--- src/rtl/traffic_pattern_gen.sv ---
// traffic_pattern_gen: scrolling car map for the 16x16 matrix. Lanes 1..14 shift at per-lane rates, and an LFSR spawns new cars.
// Latency: tick is combinational from the prescaler, and lanes/LFSR update on the edge that closes a tick cycle; enable=0 freezes everything.
// Optional SAFE_MEDIAN_EN: row 8 becomes a permanently clear median.
module traffic_pattern_gen #(
    parameter logic [23:0] TICK_DIV = 24'd2_500_000,
    parameter logic [15:0] SEED     = 16'hACE1
) (
    input  logic              clock,
    input  logic              reset,
    input  logic              enable,
    input  logic              win,
    output logic [15:0][15:0] RedPixelsPattern,
    output logic [1:0]        level,
    output logic              tick
);
    localparam logic [15:0] LFSR_INIT = (SEED == 16'd0) ? 16'hACE1 : SEED;
`ifdef SAFE_MEDIAN_EN
    localparam bit MEDIAN = 1'b1;
`else
    localparam bit MEDIAN = 1'b0;
`endif

    logic [23:0] presc;
    logic [23:0] shifted;
    logic [23:0] period;
    logic [15:0] lfsr;
    logic        win_d;
    logic        level_up;

    always_comb begin
        shifted = TICK_DIV >> level;
        period  = (shifted == 24'd0) ? 24'd1 : shifted;
    end

    assign tick     = !reset && enable && (presc == period - 24'd1);
    assign level_up = enable && win && !win_d && (level != 2'd3);

    // A level change restarts the prescaler; any tick in that same cycle still fires with the old period.
    always_ff @(posedge clock) begin
        if (reset) begin
            presc <= '0;
            level <= '0;
            win_d <= 1'b0;
            lfsr  <= LFSR_INIT;
        end else begin
            win_d <= win;
            if (level_up) begin
                level <= level + 2'd1;
                presc <= '0;
            end else if (tick) begin
                presc <= '0;
            end else if (enable) begin
                presc <= presc + 24'd1;
            end
            if (tick)
                lfsr <= {lfsr[14:0], lfsr[15] ^ lfsr[13] ^ lfsr[12] ^ lfsr[10]};
        end
    end

    for (genvar r = 0; r < 16; r++) begin : g_row
        if (r == 0 || r == 15 || (MEDIAN && r == 8)) begin : g_clear
            assign RedPixelsPattern[r] = 16'd0;
        end else begin : g_lane
            localparam logic [1:0] SPEED = 2'(r % 4);
            logic [1:0]  cnt;
            logic [1:0]  run_len;
            logic        car;
            logic        ins;
            logic [15:0] row;

            // Cap cars at 3 and keep gaps at least 2 wide so the frog always has a way through.
            always_comb begin
                ins = lfsr[r];
                if (car && run_len == 2'd3)
                    ins = 1'b0;
                else if (!car && run_len < 2'd2)
                    ins = 1'b0;
            end

            always_ff @(posedge clock) begin
                if (reset) begin
                    cnt     <= 2'd0;
                    run_len <= 2'd2;
                    car     <= 1'b0;
                    row     <= 16'd0;
                end else if (tick) begin
                    if (cnt == SPEED) begin
                        cnt <= 2'd0;
                        row <= (r % 2 == 0) ? {row[14:0], ins} : {ins, row[15:1]};
                        if (ins == car) begin
                            if (run_len != 2'd3)
                                run_len <= run_len + 2'd1;
                        end else begin
                            car     <= ins;
                            run_len <= 2'd1;
                        end
                    end else begin
                        cnt <= cnt + 2'd1;
                    end
                end
            end

            assign RedPixelsPattern[r] = row;
        end
    end
endmodule

--- config.mk ---
export PLATFORM = ihp-sg13g2
export DESIGN_NAME = traffic_pattern_gen
export DESIGN_NICKNAME = d
export VERILOG_FILES = /design/src/rtl/traffic_pattern_gen.sv
export SDC_FILE = /design/constraint.sdc
export NUM_CORES = 1
export LEC_CHECK = 0
export ABC_AREA = 0
export BUFFER_PORTS_ARGS = -buffer_cell sg13g2_buf_2
export CAP_MARGIN = 5
export CORE_MARGIN = 18
export CORE_UTILIZATION = 57
export DETAILED_ROUTE_END_ITERATION = 8
export GPL_ROUTABILITY_DRIVEN = 0
export PLACE_DENSITY = 0.92
export SLEW_MARGIN = 20
export SYNTH_ARGS = -nofsm -noshare
export SYNTH_HDL_FRONTEND = slang
export SYNTH_SLANG_ARGS = --single-unit
--- constraint.sdc ---
create_clock -name clock -period 1.92 [get_ports clock]
set_clock_uncertainty 0.05 [all_clocks]
set_input_delay 0.096 -clock clock [delete_from_list [all_inputs] [get_ports clock]]
set_output_delay 0.096 -clock clock [all_outputs]
set_load 0.05 [all_outputs]
==> results of run 1 <==
power breakdown:
group / total, mW / switching, mW / internal (mW)
clock network: 6.11 / 2.08 / 4.03
registers: 9.46 / 0.00512 / 9.45
logic: 0.276 / 0.241 / 0.0351
logic make-up after synthesis:
logic type             count (synthesis)  synth area share, %
AND/OR/NAND/NOR                      827                23.43
AO/OA/AOI/OAI                        338                10.55
flip-flops                           337                55.99
buffers and inverters                246                8.134
XOR/XNOR                              35                1.723
multiplexers                           2               0.1231
other                                  2              0.04922
metrics by stage:
step	hold slack (ns)	TNS [ns]	power, mW
2_1_floorplan	0.1361	0	9.748
3_3_place_gp	0.2054	0	9.772
3_5_place_dp	0.2187	-0.05199	9.777
4_1_cts	0.02661	-0.01940	15.84
5_1_grt	0.02922	-0.03925	16.15
6_report	0.04113	0	15.85
worst max-delay path: stages (launching register included):
cell and delay (ns):
dfrbpq_2 0.20, nor2b_2 0.12, nand4_1 0.11, buf_2 0.13, buf_1 0.07, a221oi_1 0.14
and4_2 0.24, buf_8 0.13, buf_8 0.09, buf_2 0.12, nand3_1 0.19, a21oi_2 0.13
cell type report:
class	count	share of cell area, %
flip-flops and latches	337	45.37
repair buffers	442	10.84
clock inverters	1	0.01495
clock buffers	58	6.688
inverters	43	0.6478
multi-input cells	1202	29.08
tie cells	369	7.355
repair_timing:
item,in CTS,in global routing
setup endpoints to repair,66,163
endpoints found under the hold margin,3,0
pin swaps,2,7
hold buffers,2,0
gates resized for setup,9,33
setup buffers,5,9
routing by layer:
layer,global-route usage (%),vias up,share of wire (%)
Metal3,15.66,488,39
Metal1,-,7161,-
Metal4,0.5719,0,4.7
Metal2,30.42,6493,57
Metal5,0,-,0
Yosys cell counts (all sizes together):
library cell,number,area (um^2)
inv,43,234.1
nand3,165,1497
and2,29,263.1
a21o,1,12.70
and4,10,145.2
dfrbpq,337,16510
xnor2,16,232.2
nor4,12,130.6
nor2b,18,170.6
nand4,32,348.4
mux2,2,36.29
nand3b,13,165.1
or3,13,165.1
nor2,65,471.7
buf,203,2165
tielo,1,7.258
or2,15,136.1
a22oi,2,21.70
a21oi,304,2758
xor2,19,275.8
o21ai,24,217.7
nor3,18,177.8
nand2b,20,181.4
nand2,412,2990
and3,3,38.10
a221oi,7,101.6
tiehi,1,7.258
or4,2,29.03
registers in the layout, indices dropped and copies added (netlist names):
name	count
presc	24
win_d	1
g_row.g_lane.car	14
level	2
g_row.g_lane.run_len	28
lfsr	16
g_row.g_lane.cnt	28
g_row.g_lane.row	224
final timing paths:
path	cells past startpoint	startpoint	to	slack, ns
hold / removal	3	reset	g_row[8].g_lane.row[12]	0.04
hold reg to reg	2	g_row[13].g_lane.cnt[1]	g_row[13].g_lane.cnt[1]	0.23
setup / recovery	11	presc[5]	g_row[14].g_lane.row[5]	0.06
setup reg to reg	11	presc[5]	g_row[14].g_lane.row[5]	0.06
==> metrics.md, run 1 <==
| Metric | Value |
|---|---|
| Status | `complete, no violations` |
| First drt pass iteration count | `5` |
| Routed length on Metal4 | `2897 um` |
| Synthesized cell area | `29490 um^2` |
| Die span in y | `263.5 um` |
| CP Max Fanout | `8` |
| Commonest non-fill, non-tap cell in the layout | `nand2_1` |
| Dpl ws | `-0.03518 ns` |
| Period minus WS final | `1.856 ns` |
| Global-route wire length before repair | `95440 um` |
| Pwr dens | `435.2 nW/um^2` |
| Worst VDD drop | `9.362 mV` |
| Layout Utilization | `71.91%` |
| Antenna viol nets, final | `0` |
| Remaining Overflow, GRT | `0` |
| Layout Cells excl Fill | `2452` |
| Die Area | `69410 um^2` |
| Initial drt markers | `896` |
| Layout area overhead | `23.47%` |
| Sink Count | `337` |
| Initial antenna violation count | `0` |
| Htree depth | `3` |
| Slew @ Worst Pin | `0.3033 ns` |
| Via density per instance | `5.768` |
| Die Wd | `263.5 um` |
| Largest net degree at the start of global routing | `9` |
| Cells after Synth | `1787` |
| Tap cells | `0` |
| Wl on Metal2 | `34660 um` |
| Final #Nets | `2451` |
| Setup slack after layout | `0.06359 ns` |
| Register area | `16520 um^2` |
| Clock buffer depth | `3` |
| Num rows | `59` |
| P_leak | `1125 nW` |
| Min-delay worst type | `in2reg` |
| Worst skew pair latency | `0.32 ns` |
| CTS tree | `done` |
| Setup Crit Path Kind | `reg2reg` |
| Crit path DAT | `1.99 ns` |
| Drc violations | `0` |
| Clock input transition at the sequential cells of the worst setup and hold paths | `0.03 ns` |
| Max-fanout violation count | `0` |
| Gr usage total | `11.25%` |
| Final worst path period share | `96.69%` |
| FMAX | `0.5387 GHz` |
| Footprint of the multi-input gates | `10590 um^2` |
| N_diodes | `0` |
| Post-route cell area | `36410 um^2` |
| Final Routed Wirelength | `61310 um` |
| Metal3 WL | `23750 um` |
| WP data required | `2.06 ns` |
| Core area | `50630 um^2` |
| Setup violators final | `0` |
| FF+latch count, synth | `337` |
| Cts bufs inserted | `52` |
| DP Cell Count | `2377` |
| Slew Limit Fails | `0` |
| Routed vias | `14140` |
| Port bufs | `230` |
| Vias in the first global route | `13790` |
| Average size of a mapped cell | `16.50 um^2` |
| Final HPWL DP | `45010 um` |
| Initial Utilization | `58.24%` |
| CTS root buf | `buf_8` |
| Most frequent cells in the layout | `nand2_1 (412), tiehi (337), dfrbpq_1 (331)` |
| Final Hold Vio Count | `0` |
| Filler Cell Count | `2192` |
| I/O pins | `263` |
| Dpl cell area | `33700 um^2` |
| Seq/Total Area, Yosys | `55.99%` |
| Distinct cells, synth | `33` |
| Worst rel slew slack | `87.90%` |
| Max-cap viol count | `0` |
| Yosys synthesis warning count | `1` |
| CP Launch Type | `register` |
| Worst Setup End Kind | `register` |
| WL/cell | `25.00 um` |
| Share of cells above drive strength 1 | `14.56%` |
(Power assumes the default switching activity.)
==> run 2: changes to the inputs <==
--- a/config.mk
+++ b/config.mk
@@ -8,7 +8,7 @@
 export ABC_AREA = 0
 export BUFFER_PORTS_ARGS = -buffer_cell sg13g2_buf_2
 export CAP_MARGIN = 5
-export CORE_MARGIN = 18
+export CORE_MARGIN = 24
 export CORE_UTILIZATION = 57
 export DETAILED_ROUTE_END_ITERATION = 8
 export GPL_ROUTABILITY_DRIVEN = 0
==> run 2 against run 1 <==
Effect of this change:
- sequential cell count did not move
- first-iteration DRC count rose by 6.5%
- sequential power barely moved
- setup slack got worse by 0.030 ns
- routed wire length fell by 0.20%
- critical path depth fell by 2
- cell count fell by 0.12%
- worst hold slack improved by 0.00052 ns
- combinational power barely moved
- fmax fell by 1.6%
- global-route usage fell by 0.99 points
- final area fell by 0.47%
- critical path type unchanged
- largest cell class unchanged
- largest power group unchanged
==> metrics.md, run 2 (synthesis results as in run 1) <==
| Metric | Value |
|---|---|
| Crit path DAT | `2.02 ns (+0.03 ns)` |
| Num rows | `59 (unchanged)` |
| CTS root buf | `buf_8` |
| Final Hold Vio Count | `0 (unchanged)` |
| Max FFs per register | `224 (unchanged)` |
| Registers with the most flip-flops | `g_row.g_lane.row: 224 flops, g_row.g_lane.cnt: 28 flops, g_row.g_lane.run_len: 28 flops` |
| RR Startpoint | `presc[5]` |
| Gr usage total | `10.26% (-0.99 points)` |
| FMAX | `0.5302 GHz (-1.6%)` |
| RSZ-0062 raised after global routing | `yes` |
| WP data required | `2.05 ns (about the same)` |
| First drt pass iteration count | `5 (unchanged)` |
| CP Launch Type | `register` |
| WL/cell | `24.98 um (about the same)` |
| CP Max Fanout | `8 (unchanged)` |
| Antenna viol nets, final | `0 (unchanged)` |
| Die Wd | `275.5 um (+4.6%)` |
| Remaining Overflow, GRT | `0 (unchanged)` |
| Initial Utilization | `58.24% (unchanged)` |
| Die span in y | `275.5 um (+4.6%)` |
| Vias in the first global route | `13780 (-0.036%)` |
| Layout Cells excl Fill | `2449 (-0.12%)` |
| Port bufs | `230 (unchanged)` |
| Crit path from | `presc[5]` |
| CTS tree | `done` |
| Dpl ws | `-0.1096 ns (-0.07438 ns)` |
| Sink Count | `337 (unchanged)` |
| Setup violators final | `0 (unchanged)` |
| Worst VDD drop | `30.78 mV (+230%)` |
| Worst skew pair latency | `0.32 ns (about the same)` |
| Max-cap viol count | `0 (unchanged)` |
| Die Area | `75870 um^2 (+9.3%)` |
| Final worst path period share | `98.24% (+1.5 points)` |
| Final #Nets | `2448 (-0.12%)` |
| Global-route wire length before repair | `95430 um (about the same)` |
| Largest net degree at the start of global routing | `9 (unchanged)` |
| Final Routed Wirelength | `61190 um (-0.20%)` |
| Status | `complete, no violations` |
| Total power | `15.86 mW (+0.10%)` |
| N_diodes | `0 (unchanged)` |
| Worst rel slew slack | `87.60% (-0.30 points)` |
| Routed vias | `13950 (-1.4%)` |
| Pwr dens | `437.7 nW/um^2 (+0.57%)` |
| Tap cells | `0 (unchanged)` |
| Internal reg-to-reg setup slack | `0.03 ns (-0.03 ns)` |
| Drc violations | `0 (unchanged)` |
| Worst Setup End Kind | `register` |
| Slew Limit Fails | `0 (unchanged)` |
| Layout area overhead | `22.90%` |
| Commonest non-fill, non-tap cell in the layout | `nand2_1` |
| Core area | `50630 um^2 (unchanged)` |
| Reg with most FFs | `g_row.g_lane.row` |
| Initial antenna violation count | `0 (unchanged)` |
| Htree depth | `3 (unchanged)` |
| Slew @ Worst Pin | `0.3109 ns (+0.007581 ns)` |
| Share of cells above drive strength 1 | `13.96% (-0.59 points)` |
| Clock buffer depth | `3 (unchanged)` |
| P_leak | `1134 nW (+0.80%)` |
| Final HPWL DP | `46370 um (+3.0%)` |
| Worst Hold Launch | `reset` |
| Setup slack after layout | `0.03386 ns (-0.02974 ns)` |
| Cts bufs inserted | `52 (unchanged)` |
| Period minus WS final | `1.886 ns (+0.02974 ns)` |
| I/O pins | `263 (unchanged)` |
| Initial drt markers | `954 (+6.5%)` |
| Hold Path Stages | `3 (unchanged)` |
| Via density per instance | `5.694 (-1.3%)` |
| DP Cell Count | `2372 (-0.21%)` |
| Min-delay worst type | `in2reg` |
| R2r worst-path depth | `9 (-2)` |
| Setup Total Neg Slack | `0 ns (unchanged)` |
| Max-fanout violation count | `0 (unchanged)` |
| Setup Crit Path Kind | `reg2reg` |
| Most frequent cells in the layout | `nand2_1 (412), tiehi (337), dfrbpq_1 (333)` |
| Clock input transition at the sequential cells of the worst setup and hold paths | `0.03 ns (about the same)` |
==> run 2: critical path: stages (launching register included) <==
cell	delay, ns
dfrbpq_1	0.22
nor2b_2	0.13
nand4_1	0.18
a22oi_1	0.19
buf_2	0.15
buf_1	0.16
and4_2	0.28
buf_1	0.19
nand2_1	0.10
a21oi_1	0.11
==> run 2: layer usage <==
layer	vias up	global-route usage, %	wire (um)
Metal2	6380	28.03	34690
Metal1	7161	-	-
Metal5	-	0	12
Metal3	398	14.17	24200
Metal4	6	0.3599	2285
==> run 2: metrics by stage <==
| step | instance area [um^2] | hold WS, ns | utilization, % |
|---|---|---|---|
| floorplan | 32150 | 0.1361 | - |
| global placement | 33520 | 0.2047 | 66.20 |
| detailed placement | 33520 | 0.2075 | 66.20 |
| finish | 36240 | 0.04164 | 71.57 |
| CTS | 36060 | 0.02645 | 71.22 |
| global route | 36240 | 0.04009 | 71.57 |
==> run 2: area by class of cell <==
type	count	area (um^2)
clock buffer	58	2435
clock inverter	1	5.443
fill	2192	14400
inverter	43	234.1
multi-input combinational	1202	10570
sequential	337	16520
tie	369	2678
timing repair buffer	439	3796
==> run 2: worst paths after layout <==
check | end
setup / recovery | g_row[4].g_lane.row[9]
hold / removal | g_row[2].g_lane.row[0]
setup reg to reg | g_row[4].g_lane.row[9]
hold reg to reg | g_row[5].g_lane.cnt[1]
==> run 2: timing repair <==
action                                  in CTS  in global routing
endpoints found under the setup margin     107                165
pin swaps                                    3                  6
setup buffers                                3                 12
resized for setup                           13                 25
hold buffers                                 3                  0
hold endpoints to repair                     3                  0
==> run 2: where the power goes <==
group | total (mW) | internal, mW | switching [mW]
registers | 9.46 | 9.45 | 0.00484
clock network | 6.13 | 4.03 | 2.10
logic | 0.274 | 0.0365 | 0.237
total | 15.9 | 13.5 | 2.34
==> run 3: changes to the inputs <==
--- a/config.mk
+++ b/config.mk
@@ -12,7 +12,9 @@
 export CORE_UTILIZATION = 57
 export DETAILED_ROUTE_END_ITERATION = 8
 export GPL_ROUTABILITY_DRIVEN = 0
+export MAX_ROUTING_LAYER = Metal4
 export PLACE_DENSITY = 0.92
+export REMOVE_ABC_BUFFERS = 1
 export SLEW_MARGIN = 20
 export SYNTH_ARGS = -nofsm -noshare
 export SYNTH_HDL_FRONTEND = slang
==> run 3 against run 2 <==
Effect of this change:
- combinational power down 1%
- non-clock buffer count unchanged
- sequential cell count unchanged
- first-iteration DRC count decreased by 9.4%
==> metrics.md, run 3 (synthesis results as in run 1) <==
| Metric | Value |
|---|---|
| Status | `complete, no violations` |
| Antenna viol nets, final | `0 (unchanged)` |
| Layout area overhead | `22.93% (about the same)` |
| Core area | `50630 um^2 (unchanged)` |
| Cts bufs inserted | `52 (unchanged)` |
| DP Cell Count | `2368 (-0.17%)` |
| I/O pins | `263 (unchanged)` |
| Commonest non-fill, non-tap cell in the layout | `nand2_1` |
| Slew @ Worst Pin | `0.3749 ns (+0.06398 ns)` |
| FMAX | `0.5434 GHz (+2.5%)` |
| Initial antenna violation count | `0 (unchanged)` |
| Worst skew pair latency | `0.32 ns (about the same)` |
| Port bufs | `230 (unchanged)` |
| CTS tree | `done` |
| Period minus WS final | `1.840 ns (-0.04574 ns)` |
| Sink Count | `337 (unchanged)` |
| Final #Nets | `2448 (unchanged)` |
| Most frequent cell on the critical path | `buf_2` |
| Worst Setup End Kind | `output port` |
| Setup Crit Path Kind | `reg2out` |
| Worst stage delay on the critical path | `0.22 ns (-0.06 ns)` |
| Gr usage total | `14.01% (+3.7 points)` |
| Via density per instance | `5.656 (-0.67%)` |
| Buffers & Inverters on Critical Path | `7 (+4)` |
| Pwr dens | `436.4 nW/um^2 (-0.30%)` |
| Global-route wire length before repair | `94230 um (-1.3%)` |
| Vias in the first global route | `13640 (-1.0%)` |
| Largest net degree at the start of global routing | `9 (unchanged)` |
| First drt pass iteration count | `5 (unchanged)` |
| Final Routed Wirelength | `60420 um (-1.3%)` |
| P_leak | `1123 nW (-0.97%)` |
| Initial drt markers | `864 (-9.4%)` |
| Routed vias | `13850 (-0.67%)` |
| Registers with the most flip-flops | `g_row.g_lane.row: 224 flops, g_row.g_lane.cnt: 28 flops, g_row.g_lane.run_len: 28 flops` |
| Cell family with most CP delay | `buffers and inverters` |
| Max-fanout violation count | `0 (unchanged)` |
| Max-cap viol count | `0 (unchanged)` |
| Min-delay worst type | `reg2reg` |
| Remaining Overflow, GRT | `0 (unchanged)` |
| Clock input transition at the sequential cells of the worst setup and hold paths | `0.03 ns (about the same)` |
| Reg with most FFs | `g_row.g_lane.row` |
| Clock buffer depth | `3 (unchanged)` |
| WL/cell | `24.67 um (-1.3%)` |
| Die span in y | `275.5 um (unchanged)` |
| CTS root buf | `buf_8` |
| Final HPWL DP | `46090 um (-0.60%)` |
| Die Area | `75870 um^2 (unchanged)` |
| Share of cells above drive strength 1 | `13.64% (-0.33 points)` |
| WP data required | `1.77 ns (-0.28 ns)` |
| Most frequent cells in the layout | `nand2_1 (412), tiehi (337), dfrbpq_1 (334)` |
| Initial Utilization | `58.24% (unchanged)` |
| Slew Limit Fails | `0 (unchanged)` |
| CP Max Fanout | `8 (unchanged)` |
| Filler Cell Count | `2241 (+2.2%)` |
| Die Wd | `275.5 um (unchanged)` |
| Htree depth | `3 (unchanged)` |
| CP Launch Type | `register` |
| Layout Utilization | `71.59% (about the same)` |
| Num rows | `59 (unchanged)` |
| Max FFs per register | `224 (unchanged)` |
| Worst VDD drop | `18.40 mV (-40%)` |
| Worst-path cell chain | `buf_2 > a21oi_1 > or3_1 > a22oi_1 > buf_2 > buf_8 > nand4_1 > buf_2 > buf_2 > inv_1 > buf_4` |
| Final worst path period share | `95.85% (-2.4 points)` |
| Dpl cell area | `33550 um^2 (about the same)` |
| N_diodes | `0 (unchanged)` |
| Setup Total Neg Slack | `0 ns (unchanged)` |
| Post-route cell area | `36250 um^2 (about the same)` |
| Total power | `15.82 mW (-0.27%)` |
| Worst path slowest cell | `dfrbpq_2` |
| Drc violations | `0 (unchanged)` |
| Crit path DAT | `1.69 ns (-0.33 ns)` |
| Setup violators final | `0 (unchanged)` |
| Worst rel slew slack | `85.05% (-2.6 points)` |
| Layout Cells excl Fill | `2449 (unchanged)` |
| Tap cells | `0 (unchanged)` |
| Final Hold Vio Count | `0 (unchanged)` |
-- run 3: worst register-to-register path, stage delays in order (launching register included) --
cell and delay, ns:
dfrbpq_2 0.22, buf_1 0.12, nor2b_2 0.07, mux2_1 0.19, nor3_2 0.14, buf_4 0.15, buf_2 0.12, and4_1 0.25
buf_2 0.17, nand2_1 0.07, a21oi_1 0.10
-- run 3: area by class of cell --
class	instances	area [um^2]	area share [%]
clock buffer	58	2435	6.717
multi-input combinational	1202	10570	29.17
clock inverter	1	5.443	0.01502
tie	369	2678	7.388
sequential	337	16510	45.56
timing repair buffer	439	3810	10.51
inverter	43	234.1	0.6457
-- run 3: path summary, 6_finish.rpt --
path / start / endpoint / slack (ns) / cells past startpoint
min reg2reg: g_row[13].g_lane.cnt[1] / g_row[13].g_lane.cnt[1] / 0.22 / 2
max reg2reg: level[1] / g_row[6].g_lane.row[2] / 0.12 / 10
min: g_row[13].g_lane.cnt[1] / g_row[13].g_lane.cnt[1] / 0.22 / 2
max: level[0] / tick / 0.08 / 11
-- run 3: what timing repair did --
action,in CTS,in global routing
setup buffers,1,18
setup endpoints to repair,1,142
hold buffers,3,0
hold endpoints to repair,4,0
resized for setup,4,16
pin swaps,1,4
-- run 3: layer usage --
layer	global-route usage, %	wire [um]
Metal2	27.38	34090
Metal3	14.38	24250
Metal4	0.1743	2085
Metal5	-	0
-- run 3: through the flow --
step           setup slack [ns]  hold WS [ns]
6_report                0.07960        0.2237
5_1_grt                -0.03543        0.2451
4_1_cts                 0.02572        0.2232
3_5_place_dp            0.03744        0.2154
3_3_place_gp             0.1284        0.2051
2_1_floorplan            -1.501       0.09872
-- run 3: where the power goes --
part / switching [mW] / internal (mW)
clock: 2.06 / 4.03
combinational: 0.236 / 0.0345
sequential: 0.00443 / 9.45
